File: src/rtl/npc_ctrl_pkg.sv
// Shared definitions for the core_seq instruction sequencer: FSM states,
// RV32 major opcodes, trap cause codes and the EBREAK encoding.
package npc_ctrl_pkg;

    typedef enum logic [2:0] {
        ST_IDLE,
        ST_FETCH,
        ST_DECODE,
        ST_EXEC,
        ST_WB,
        ST_HALT,
        ST_TRAP
    } state_e;

    localparam logic [6:0] OP_OP     = 7'b0110011;
    localparam logic [6:0] OP_IMM    = 7'b0010011;
    localparam logic [6:0] OP_LOAD   = 7'b0000011;
    localparam logic [6:0] OP_JALR   = 7'b1100111;
    localparam logic [6:0] OP_STORE  = 7'b0100011;
    localparam logic [6:0] OP_BRANCH = 7'b1100011;
    localparam logic [6:0] OP_LUI    = 7'b0110111;
    localparam logic [6:0] OP_AUIPC  = 7'b0010111;
    localparam logic [6:0] OP_JAL    = 7'b1101111;
    localparam logic [6:0] OP_SYSTEM = 7'b1110011;

    localparam logic [1:0] CAUSE_NONE      = 2'b00;
    localparam logic [1:0] CAUSE_ILLEGAL   = 2'b01;
    localparam logic [1:0] CAUSE_FETCH_TMO = 2'b10;

    localparam logic [31:0] EBREAK_INST = 32'h00100073;

    function automatic logic opcode_legal(input logic [6:0] op);
        case (op)
            OP_OP, OP_IMM, OP_LOAD, OP_JALR, OP_STORE,
            OP_BRANCH, OP_LUI, OP_AUIPC, OP_JAL, OP_SYSTEM: return 1'b1;
            default: return 1'b0;
        endcase
    endfunction

    // Stores, branches and SYSTEM never write back; x0 writes are dropped.
    function automatic logic writes_rd(input logic [6:0] op, input logic [4:0] rd);
        logic wr;
        case (op)
            OP_OP, OP_IMM, OP_LOAD, OP_JALR, OP_LUI, OP_AUIPC, OP_JAL: wr = 1'b1;
            default: wr = 1'b0;
        endcase
        return wr && (rd != 5'd0);
    endfunction

endpackage

File: src/rtl/core_seq_timer.sv
// Fetch watchdog: counts enabled cycles from zero and flags the last
// permitted cycle; clear has priority and also serves as reset.
module core_seq_timer #(
    parameter int LIMIT = 256
) (
    input  logic clk,
    input  logic clear,
    input  logic enable,
    output logic expired
);

    localparam logic [15:0] LAST = 16'(LIMIT - 1);

    logic [15:0] cnt_q, cnt_d;

    always_comb begin
        cnt_d = cnt_q;
        if (clear) begin
            cnt_d = '0;
        end else if (enable && (cnt_q != LAST)) begin
            cnt_d = cnt_q + 16'd1;
        end
    end

    always_ff @(posedge clk) begin
        cnt_q <= cnt_d;
    end

    assign expired = enable && (cnt_q == LAST);

endmodule

File: src/rtl/core_seq.sv
// Multi-cycle instruction sequencer: IDLE, FETCH, DECODE, EXEC, WB, HALT, TRAP.
// Optional retire counter port enabled by defining CORE_SEQ_RETIRE_CNT_EN.
module core_seq
    import npc_ctrl_pkg::*;
#(
    parameter int          FETCH_TIMEOUT = 256,
    parameter logic [31:0] RESET_INST    = 32'h00000013
) (
    input  logic        clk,
    input  logic        global_rst,
    input  logic [31:0] pc_in,
    output logic        imem_req,
    output logic [31:0] imem_addr,
    input  logic        imem_ack,
    input  logic [31:0] imem_rdata,
    output logic [31:0] inst,
    output logic        ex_start,
    input  logic        ex_busy,
    output logic        reg_we,
    output logic        pc_we,
    output logic        halt,
    output logic        trap,
    output logic [1:0]  trap_cause
`ifdef CORE_SEQ_RETIRE_CNT_EN
    ,
    output logic [63:0] retire_cnt
`endif
);

    state_e      state_q, state_d;
    logic [31:0] addr_q, addr_d;
    logic [31:0] inst_q, inst_d;
    logic [1:0]  cause_q, cause_d;
    logic        ex_start_q, ex_start_d;
    logic        tmr_clear, tmr_enable, tmr_expired;

    assign tmr_enable = (state_q == ST_FETCH);
    assign tmr_clear  = global_rst || (state_q != ST_FETCH);

    core_seq_timer #(.LIMIT(FETCH_TIMEOUT)) u_timer (
        .clk     (clk),
        .clear   (tmr_clear),
        .enable  (tmr_enable),
        .expired (tmr_expired)
    );

    always_comb begin
        state_d = state_q;
        addr_d  = addr_q;
        inst_d  = inst_q;
        cause_d = cause_q;
        case (state_q)
            ST_IDLE:   state_d = ST_FETCH;
            ST_FETCH: begin
                // A late ack beats the timeout in the same cycle.
                if (imem_ack) begin
                    inst_d  = imem_rdata;
                    state_d = ST_DECODE;
                end else if (tmr_expired) begin
                    cause_d = CAUSE_FETCH_TMO;
                    state_d = ST_TRAP;
                end
            end
            ST_DECODE: begin
                if (inst_q == EBREAK_INST) begin
                    state_d = ST_HALT;
                end else if (opcode_legal(inst_q[6:0])) begin
                    state_d = ST_EXEC;
                end else begin
                    cause_d = CAUSE_ILLEGAL;
                    state_d = ST_TRAP;
                end
            end
            ST_EXEC:   if (!ex_busy) state_d = ST_WB;
            ST_WB:     state_d = ST_FETCH;
            ST_HALT:   state_d = ST_HALT;
            ST_TRAP:   state_d = ST_TRAP;
            default:   state_d = ST_IDLE;
        endcase
        if ((state_d == ST_FETCH) && (state_q != ST_FETCH)) begin
            addr_d = pc_in;
        end
        ex_start_d = (state_d == ST_EXEC) && (state_q != ST_EXEC);
    end

    always_ff @(posedge clk) begin
        if (global_rst) begin
            state_q    <= ST_IDLE;
            addr_q     <= '0;
            inst_q     <= RESET_INST;
            cause_q    <= CAUSE_NONE;
            ex_start_q <= 1'b0;
        end else begin
            state_q    <= state_d;
            addr_q     <= addr_d;
            inst_q     <= inst_d;
            cause_q    <= cause_d;
            ex_start_q <= ex_start_d;
        end
    end

    // Every output is a register or a pure decode of registered state.
    assign imem_req   = (state_q == ST_FETCH);
    assign imem_addr  = addr_q;
    assign inst       = inst_q;
    assign ex_start   = ex_start_q;
    assign pc_we      = (state_q == ST_WB);
    assign reg_we     = pc_we && writes_rd(inst_q[6:0], inst_q[11:7]);
    assign halt       = (state_q == ST_HALT);
    assign trap       = (state_q == ST_TRAP);
    assign trap_cause = trap ? cause_q : CAUSE_NONE;

`ifdef CORE_SEQ_RETIRE_CNT_EN
    logic [63:0] retire_q, retire_d;

    assign retire_d = (state_q == ST_WB) ? retire_q + 64'd1 : retire_q;

    always_ff @(posedge clk) begin
        if (global_rst) begin
            retire_q <= '0;
        end else begin
            retire_q <= retire_d;
        end
    end

    assign retire_cnt = retire_q;
`endif

endmodule

File: config.mk
export PLATFORM = ihp-sg13g2
export DESIGN_NAME = core_seq
export DESIGN_NICKNAME = d
export VERILOG_FILES = /design/src/rtl/npc_ctrl_pkg.sv /design/src/rtl/core_seq_timer.sv /design/src/rtl/core_seq.sv
export SDC_FILE = /design/constraint.sdc
export NUM_CORES = 1
export LEC_CHECK = 0
export ABC_AREA = 1
export BUFFER_PORTS_ARGS = -buffer_cell sg13g2_buf_2
export CAP_MARGIN = 0
export CORE_ASPECT_RATIO = 1.25
export CORE_MARGIN = 24
export CORE_UTILIZATION = 45
export CTS_BUF_LIST = sg13g2_buf_2
export CTS_CLUSTER_DIAMETER = 40
export DETAILED_ROUTE_END_ITERATION = 10
export GPL_TIMING_DRIVEN = 0
export HOLD_SLACK_MARGIN = 0.15
export PLACE_DENSITY = 0.83
export REMOVE_ABC_BUFFERS = 1
export SLEW_MARGIN = 20
export SYNTH_ARGS = -nofsm -noshare
export SYNTH_HDL_FRONTEND = slang
export SYNTH_SLANG_ARGS = --single-unit
File: constraint.sdc
create_clock -name clk -period 1.99 [get_ports clk]
set_clock_uncertainty 0.15 [all_clocks]
set_input_delay 0.0995 -clock clk [delete_from_list [all_inputs] [get_ports clk]]
set_output_delay 0.0995 -clock clk [all_outputs]
set_load 0.05 [all_outputs]
==> results of run 1 <==
[path summary, 6_finish.rpt]
check                    from                to  cells after the start
max                state_q[0]          inst[14]                     12
min          u_timer.cnt_q[1]  u_timer.cnt_q[1]                      2
max reg2reg        state_q[0]          inst[14]                     12
min reg2reg  u_timer.cnt_q[1]  u_timer.cnt_q[1]                      2
[placed cells by master, fill, tap and decap left out, drive strengths merged]
master       netlist  routed
buf               21     192
dlygate4sd3        0     128
inv               90     100
dfrbpq            86      86
tiehi              1      86
a21oi             77      77
o21ai             70      70
nor2              27      27
nor3              22      22
nand2             19      19
nand3             10      10
nor2b              7       7
nor4               4       4
nand4              4       4
nand2b             3       3
nand3b             2       2
a221oi             1       1
or2                1       1
and2               1       1
[stage by stage]
step / instances / area (sq um)
6_report: 840 / 11400
5_1_grt: 840 / 11400
4_1_cts: 828 / 11200
3_5_place_dp: 683 / 9080
3_3_place_gp: 649 / 8840
2_1_floorplan: 510 / 7580
[Yosys cell counts]
cell | n | share of area [%]
nor2_1 | 22 | 2.2
inv_1 | 88 | 6.7
nor2b_2 | 1 | 0.18
or2_1 | 1 | 0.13
nand2_2 | 4 | 0.61
a221oi_1 | 1 | 0.20
nor2b_1 | 6 | 0.77
nand3_1 | 10 | 1.3
buf_1 | 21 | 2.1
nand4_1 | 4 | 0.61
nand3b_1 | 2 | 0.36
nor4_1 | 4 | 0.61
tiehi | 1 | 0.10
o21ai_1 | 70 | 8.9
nor3_1 | 20 | 2.6
inv_2 | 2 | 0.20
nor2_2 | 5 | 0.77
a21oi_1 | 77 | 9.8
nor3_2 | 2 | 0.46
dfrbpq_1 | 86 | 59
and2_1 | 1 | 0.13
nand2b_1 | 3 | 0.38
nand2_1 | 15 | 1.5
[what timing repair did]
item / 4_1_cts / 5_1_grt
setup buffers: 1 / 2
hold buffers: 117 / 11
pin swaps: 1 / 1
hold endpoints to repair: 86 / 11
resized for setup: 3 / 2
setup endpoints to repair: 7 / 8
[critical path: stages, from the launching register on]
cell and delay (ns):
dfrbpq_1 0.25, inv_2 0.06, nor3_2 0.12, inv_1 0.10, nor2_2 0.09, buf_4 0.14
inv_2 0.03, buf_1 0.11, buf_2 0.14, buf_2 0.14, buf_2 0.14, o21ai_1 0.14
a21oi_1 0.06
[logic make-up after synthesis]
group	count (synthesis)
AO/OA/AOI/OAI	148
flip-flops	86
AND/OR/NAND/NOR	100
other	1
buffers and inverters	111
[per-layer routing]
layer | global-route usage, % | part of all wire, %
Metal2 | 27.7 | 49
Metal3 | 15.7 | 41
Metal4 | 1.21 | 9.8
Metal5 | 0 | 0.085
[registers in the layout (all words and copies together), names as in the netlist]
signal,cells
imem_addr,32
cause_q,2
inst,32
ex_start,1
state_q,3
u_timer.cnt_q,16
[power by group]
group	total (mW)	switching, mW	internal [mW]
Clock	0.602	0.419	0.183
Combinational	1.14	0.742	0.401
Sequential	2.66	0.103	2.56
Total	4.41	1.26	3.14
[cell type report]
| class | count | area share (%) |
|---|---|---|
| clock buffers | 17 | 1.35 |
| clock inverters | 10 | 0.477 |
| inverters | 90 | 4.33 |
| multi-input cells | 248 | 19.7 |
| flip-flops and latches | 86 | 36.9 |
| tie cells | 86 | 5.47 |
| repair buffers | 303 | 31.8 |
==> key figures, run 1 <==
Job
  • Max-cap violations: 0

CTS
  • CTS buffer count: 17
  • Clk Latency, worst-skew pair: 0.37 ns
  • CTS sink cnt: 86
  • Htree depth: 4
  • TritonCTS clock tree: built
  • Clock Pin Slew Worst Setup and Hold Paths: 0.08 ns
  • Root buf cell: buf_2
  • Clk buf depth: 2

Synthesis
  • Simple-gate share of the synthesized area: 12.6%
  • Synth Register Bits: 86
  • Mean Syn Cell Area: 15.9 sq um
  • Mux contribution to synthesized area: 0%
  • Synth Warn #: 1
  • Synthesized instance count: 446
  • Unique masters post-synth: 23
  • Synthesized cell area: 7110 sq um
  • Xor and xnor area share after synthesis: 0%
  • Area fraction in compound gates after synthesis: 19.0%
  • Main combinational cell family by area after synthesis: compound AO/OA/AOI/OAI gates
  • Register area share after synthesis: 59.2%

Route
  • Vias per Instance: 5.83
  • Routed Antenna Nets: 0
  • WL Metal2: 12.8 mm
  • Remaining routing DRC violations: 0
  • DRT iter0 DRCs: 541
  • Vias: 4895
  • Final WL: 25.8 mm
  • Metal4 WL: 2.53 mm
  • Initial DRT Pass Iterations: 5
  • Average wire per standard cell: 30.8 microns
  • DR WL Metal3: 10.5 mm

Timing
  • Slew @ Worst Pin: 0.318 ns
  • Setup slack after layout: 0.207 ns
  • Max-fanout violation count: 1
  • Final setup fails: 0
  • Final period util: 89.6%
  • Final Hold Vio Count: 0
  • Fin Hold WS: 0.160 ns
  • RSZ-0062 raised after global routing: false
  • Min Clock Period, post-route: 1.78 ns
  • Total negative slack: 0 ns
  • Max-slew headroom: 87.3%
  • Max Slew Vio Count: 0
  • Fmax: 561 MHz

Pwr
  • P_leak: 348 nW
  • Maximum vdd drop: 5.04 mV
  • Total Power: 4.41 mW
  • Cell Pwr Density: 386 nW/um^2

Floorplanning
  • Die span in y: 189 microns
  • Rows: 36
  • Starting density of the core: 46.5%
  • Die area: 30200 sq um
  • Well tap count: 0
  • # IOs: 140
  • Die width: 160 microns
  • Core Box Area: 15300 sq um

Final layout
  • Multi-input logic area: 2240 sq um
  • Fillers: 598
  • FF+latch area: 4210 sq um
  • Layout cell share with drive strength beyond 1: 20.7%
  • Layout area overhead: 60.4%
  • # diodes: 0
  • Nets@finish: 900
  • Layout Utilization: 74.6%

Setup path
  • R2r setup slk: 0.21 ns
  • Worst endpoint required time: 2.10 ns
  • Critical path class: reg2reg
  • CP startpoint kind: register
  • Crit path DAT: 1.89 ns
  • Worst Path Max Fanout: 8
  • Kind of end point of the critical path: register

Run status
  • Failing checks: max-fanout violations
  • Outcome: finished, violations left

Place
  • GPL Wtd Cong: 0.586
  • Detail Placement HPWL: 14.2 mm
  • DP Worst Slack: -0.145 ns
  • Port Buffers: 139

Hold path
  • HP Class: reg2reg

GRT
  • Pin count of the biggest net entering global routing: 17
  • Total GRT Usage: 10.8%
  • Global-route wire length before repair: 35.6 mm
  • GR Overflow Total: 0
  • Number of antenna violations at the first check in global routing: 0
  • Vias in the first global route: 4649
No activity file was read; power rests on OpenSTA's default activity.
==> run 2: changes to the inputs <==
--- a/config.mk
+++ b/config.mk
@@ -10,13 +10,13 @@
 export CAP_MARGIN = 0
 export CORE_ASPECT_RATIO = 1.25
 export CORE_MARGIN = 24
-export CORE_UTILIZATION = 45
+export CORE_UTILIZATION = 57
 export CTS_BUF_LIST = sg13g2_buf_2
 export CTS_CLUSTER_DIAMETER = 40
 export DETAILED_ROUTE_END_ITERATION = 10
 export GPL_TIMING_DRIVEN = 0
 export HOLD_SLACK_MARGIN = 0.15
-export PLACE_DENSITY = 0.83
+export PLACE_DENSITY = 0.9
 export REMOVE_ABC_BUFFERS = 1
 export SLEW_MARGIN = 20
 export SYNTH_ARGS = -nofsm -noshare
==> key figures, run 2 (synthesis gave the netlist of run 1 again) <==
Floorplanning
  • # IOs: 140
  • Well tap count: 0
  • Starting density of the core: 58.9%
  • Rows: 32
  • Core Box Area: 12100 sq um
  • Die area: 25600 sq um
  • Die width: 148 microns
  • Die span in y: 173 microns

Setup path
  • CP startpoint kind: register
  • Kind of end point of the critical path: register
  • Crit path DAT: 2.05 ns
  • Reg2reg path depth: 7
  • Critical path class: reg2reg
  • Worst Path Max Fanout: 3
  • Worst endpoint required time: 2.07 ns

Pwr
  • Logic pwr share: 26.8%
  • Cell Pwr Density: 405 nW/um^2
  • Switching power: 1.43 mW
  • Internal power: 3.14 mW
  • P_leak: 183 nW
  • Total Power: 4.57 mW
  • Maximum vdd drop: 6.31 mV
  • Sw Ratio: 31.3%
  • Reg power frac: 58.7%
  • Clock share of power: 14.6%

Final layout
  • Nets@finish: 892
  • # diodes: 0
  • Layout area overhead: 58.7%
  • Most frequent cells in the layout: buf_2 (161), dlygate4sd3_1 (119), inv_1 (97), tiehi (86), dfrbpq_1 (85)
  • Layout cell share with drive strength beyond 1: 21.5%
  • Commonest non-fill, non-tap cell in the layout: buf_2

Route
  • DR WL Metal3: 12.5 mm
  • Remaining routing DRC violations: 0
  • Initial DRT Pass Iterations: 5
  • Average wire per standard cell: 39.0 microns
  • Vias per Instance: 6.71
  • Routed Antenna Nets: 0
  • WL Metal2: 13.4 mm
  • DRT iter0 DRCs: 910
  • Final WL: 32.4 mm
  • Vias: 5579
  • Metal4 WL: 6.16 mm

Timing
  • Slew @ Worst Pin: 0.376 ns
  • Final Hold Vio Count: 0
  • RSZ-0062 raised after global routing: false
  • Final setup fails: 0
  • Fin Hold WS: 0.169 ns
  • Max-fanout violation count: 1
  • Max Slew Vio Count: 0
  • Total negative slack: 0 ns
  • Final period util: 98.8%
  • Min Clock Period, post-route: 1.97 ns
  • Max-slew headroom: 85.0%
  • Fmax: 509 MHz

CTS
  • CTS buffer count: 17
  • Root buf cell: buf_2
  • CTS sink cnt: 86
  • TritonCTS clock tree: built
  • Htree depth: 4
  • Clk Latency, worst-skew pair: 0.37 ns
  • Clk buf depth: 2
  • Clock Pin Slew Worst Setup and Hold Paths: 0.09 ns

Run status
  • Failing checks: max-fanout violations
  • Outcome: finished, violations left

GRT
  • GR Overflow Total: 0
  • Vias in the first global route: 5248
  • Total GRT Usage: 15.2%
  • Number of antenna violations at the first check in global routing: 0
  • Pin count of the biggest net entering global routing: 17
  • Global-route wire length before repair: 41.9 mm

Place
  • Port Buffers: 139
  • GPL Wtd Cong: 0.571
  • Detail Placement HPWL: 14.2 mm

Hold path
  • HP Class: reg2reg
  • Hold Crit Depth: 2

Job
  • Max-cap violations: 0
==> run 2: cell count changes in the layout (fill, tap and decap cells not counted), sizes merged <==
| cell | change |
|---|---|
| dlygate4sd3 | -9 |
| buf | +1 |
==> run 2: layout make-up <==
class / instances / area [sq um]
Sequential cell: 86 / 4210
Timing Repair Buffer: 295 / 3500
Multi-Input combinational cell: 248 / 2240
Fill cell: 206 / 793
Tie cell: 86 / 624
Inverter: 90 / 495
Clock buffer: 17 / 154
Clock inverter: 10 / 54.4
==> run 2: final timing paths <==
path / from / to / slack, ns
setup / recovery: inst[8] / state_q[2] / 0.02
hold / removal: u_timer.cnt_q[7] / u_timer.cnt_q[7] / 0.17
setup reg to reg: inst[8] / state_q[2] / 0.02
hold reg to reg: u_timer.cnt_q[7] / u_timer.cnt_q[7] / 0.17
==> run 2: power groups by stage <==
stage               sequential, mW  clock (mW)  combinational [mW]
floorplan                     2.96           0               0.284
global placement              2.68           0               0.845
detailed placement            2.69           0               0.896
CTS                           2.64       0.564                1.05
global route                  2.68       0.696                1.27
finish                        2.68       0.665                1.22
==> run 2: metrics by stage <==
stage / cells / utilization (%) / instance area [sq um] / setup WS (ns)
2_1_floorplan: 510 / - / 7580 / -0.153
3_3_place_gp: 649 / 73.2 / 8840 / -0.652
3_5_place_dp: 684 / 75.3 / 9090 / 0.0743
4_1_cts: 828 / 92.8 / 11200 / 0.0484
5_1_grt: 832 / 93.4 / 11300 / 0.0307
6_report: 832 / 93.4 / 11300 / 0.0244
==> run 2: critical path: stages (launching register included) <==
cell and delay [ns]:
dfrbpq_1 0.24, nor4_1 0.36, nand4_1 0.20, nand3b_1 0.21, nand2_1 0.11, nand2_1 0.08
a21oi_1 0.10, dlygate4sd3_1 0.39
==> run 2: routing by layer <==
metal	global-route usage, %	up-vias	part of all wire, %
Metal5	0	-	1.1
Metal4	3.58	56	19
Metal3	22.1	721	38
Metal2	36.9	2605	41
Metal1	-	2197	-
==> run 2: timing repair <==
| item | in CTS | in global routing |
|---|---|---|
| hold buffers | 117 | 2 |
| setup buffers | 0 | 2 |
| resized for setup | 0 | 11 |
| setup endpoints to repair | 0 | 29 |
| endpoints found under the hold margin | 77 | 2 |
==> run 3: changes to the inputs <==
--- a/config.mk
+++ b/config.mk
@@ -5,7 +5,6 @@
 export SDC_FILE = /design/constraint.sdc
 export NUM_CORES = 1
 export LEC_CHECK = 0
-export ABC_AREA = 1
 export BUFFER_PORTS_ARGS = -buffer_cell sg13g2_buf_2
 export CAP_MARGIN = 0
 export CORE_ASPECT_RATIO = 1.25
@@ -16,7 +15,7 @@
 export DETAILED_ROUTE_END_ITERATION = 10
 export GPL_TIMING_DRIVEN = 0
 export HOLD_SLACK_MARGIN = 0.15
-export PLACE_DENSITY = 0.9
+export PLACE_DENSITY = 0.89
 export REMOVE_ABC_BUFFERS = 1
 export SLEW_MARGIN = 20
 export SYNTH_ARGS = -nofsm -noshare
==> key figures, run 3 <==
Floorplanning
  • Starting density of the core: 58.4%
  • Core Box Area: 12700 sq um
  • Die span in y: 176 microns
  • Well tap count: 0
  • # IOs: 140
  • Die width: 150 microns
  • Rows: 33
  • Die area: 26300 sq um

Route
  • Initial DRT Pass Iterations: 5
  • Remaining routing DRC violations: 0
  • Vias: 5784
  • Vias per Instance: 6.92
  • Average wire per standard cell: 38.9 microns
  • Routed Antenna Nets: 0
  • DRT iter0 DRCs: 979
  • Final WL: 32.6 mm

GRT
  • Number of antenna violations at the first check in global routing: 0
  • GR Overflow Total: 0
  • Pin count of the biggest net entering global routing: 17
  • Vias in the first global route: 5153
  • Total GRT Usage: 14.3%
  • Global-route wire length before repair: 40.5 mm

CTS
  • Root buf cell: buf_2
  • TritonCTS clock tree: built
  • Htree depth: 4
  • Clock Pin Slew Worst Setup and Hold Paths: 0.09 ns
  • Clk buf depth: 2
  • CTS sink cnt: 86
  • Clk Latency, worst-skew pair: 0.35 ns
  • CTS buffer count: 17

Final layout
  • Fillers: 289
  • # diodes: 0
  • Nets@finish: 896
  • Commonest non-fill, non-tap cell in the layout: buf_2
  • Layout Utilization: 90.5%
  • Layout cell share with drive strength beyond 1: 20.7%
  • Most frequent cells in the layout: buf_2 (162), nand2_1 (135), dlygate4sd3_1 (110), dfrbpq_1 (86), tiehi (86)
  • Layout area overhead: 54.9%
  • Post-route cell area: 11500 sq um
  • Post-route insts no fill: 836

Synthesis
  • Mux contribution to synthesized area: 0.489%
  • Synthesized cell area: 7410 sq um
  • Register area share after synthesis: 56.8%
  • Prevailing post-synth register cell: dfrbpq_1
  • Post-synth top area cell: dfrbpq_1
  • Simple-gate share of the synthesized area: 26.2%
  • Area fraction in compound gates after synthesis: 10.7%
  • Main combinational cell family by area after synthesis: simple AND/OR/NAND/NOR gates
  • Unique masters post-synth: 31
  • Synth Warn #: 1
  • Most numerous cell in the Yosys netlist: nand2_1
  • Synth Register Bits: 86
  • Mean Syn Cell Area: 16.4 sq um
  • Area share of the largest cell type after synthesis: 56.8%
  • Xor and xnor area share after synthesis: 2.15%
  • Top post-synthesis cells by area: dfrbpq_1 (57%), nand2_1 (13%), a21oi_1 (8.7%)
  • Synthesized instance count: 452
  • Commonest cells in the netlist: nand2_1 (135), dfrbpq_1 (86), a21oi_1 (71), buf_1 (24), nor2_1 (24)

Setup path
  • Delay-heaviest family, CP: buffers and inverters
  • Kind of end point of the critical path: register
  • Worst Path Max Fanout: 8
  • CP startpoint kind: register
  • Critical path class: reg2reg
  • Crit path buf inv count: 5
  • Crit path cell chain: buf_4, nand2b_2, nor3_1, buf_2, buf_1, buf_1, nand2_1, a21oi_1, dlygate4sd3_1
  • CP peak stage delay: 0.39 ns
  • Critical Path Most Common Cell: buf_1
  • Worst endpoint required time: 2.07 ns
  • Crit path DAT: 2.11 ns
  • Crit-path slowest cell: dlygate4sd3_1

Timing
  • Final setup fails: 3
  • Min Clock Period, post-route: 2.03 ns
  • Final Hold Vio Count: 0
  • Max Slew Vio Count: 0
  • Fin Hold WS: 0.154 ns
  • Final period util: 102%
  • Fmax: 492 MHz
  • Setup slack after layout: -0.0410 ns
  • Max-slew headroom: 81.1%
  • Max-fanout violation count: 1
  • Slew @ Worst Pin: 0.474 ns

Place
  • GPL Wtd Cong: 0.578
  • Placed cells: 693
  • Port Buffers: 139
  • Detail Placement HPWL: 15.1 mm
  • Post-DP Area: 9400 sq um

Pwr
  • P_leak: 198 nW
  • Cell Pwr Density: 372 nW/um^2
  • Maximum vdd drop: 4.65 mV

Hold path
  • HP Class: in2reg

Run status
  • Failing checks: max-fanout violations, negative setup slack
  • Outcome: finished, violations left

Job
  • Max-cap violations: 0
run 3: changes by cell type in the layout (fill, tap and decap cells not counted), moves of 9 or more:
cell           previous run  this run
inv_1                    97        21
o21ai_1                  70         7
nand2_1                  15       135
buf_1                    30        39
dlygate4sd3_1           119       110
nor3_1                   20         6
run 3: repair_timing:
action	CTS	global route
hold buffers	99	11
setup buffers	0	6
setup endpoints to repair	0	32
resized for setup	0	14
hold endpoints to repair	70	11
run 3: final timing paths:
check | startpoint | endpoint | slack, ns | cells after the start
max | state_q[2] | inst[5] | -0.04 | 9
min | pc_in[21] | imem_addr[21] | 0.15 | 4
max reg2reg | state_q[2] | inst[5] | -0.04 | 9
min reg2reg | cause_q[1] | cause_q[1] | 0.19 | 2
run 3: per-layer routing:
metal   global-route usage, %  vias to the layer above  wire length [microns]
Metal5                      0                        -                    242
Metal4                   4.14                       45                   6540
Metal3                   19.6                      795                  12400
Metal2                   35.6                     2686                  13400
Metal1                      -                     2258                      -
run 3: report_power, final:
group | switching, mW | internal (mW)
Sequential | 0.0833 | 2.48
Clock | 0.468 | 0.183
Combinational | 0.677 | 0.387
Total | 1.23 | 3.05
run 3: cell type report:
type	count	area, sq um	area share [%]
clock inverter	10	54.4	0.474
tie	86	624	5.43
multi-input combinational	329	2940	25.6
timing repair buffer	297	3440	29.9
sequential	86	4210	36.7
clock buffer	17	154	1.34
inverter	11	59.9	0.521
run 3: logic make-up after synthesis:
family,count (synthesis)
other,1
AND/OR/NAND/NOR,231
multiplexers,2
buffers and inverters,36
XOR/XNOR,11
AO/OA/AOI/OAI,85
flip-flops,86
run 3: stage by stage:
| stage | setup slack (ns) | TNS (ns) | total power, mW |
|---|---|---|---|
| final | -0.0410 | -0.0809 | 4.28 |
| after global routing | -0.0937 | -0.392 | 4.35 |
| after CTS | 0.0146 | 0 | 4.01 |
| after detailed placement | 0.250 | 0 | 3.34 |
| after global placement | -0.547 | -17.49 | 3.27 |
| after floorplan | 0.0107 | 0 | 3.04 |
run 3: worst min-delay path, stage by stage:
cell and delay, ns:
dlygate4sd3_1 0.36, buf_2 0.08, nand2_1 0.03, a21oi_1 0.05
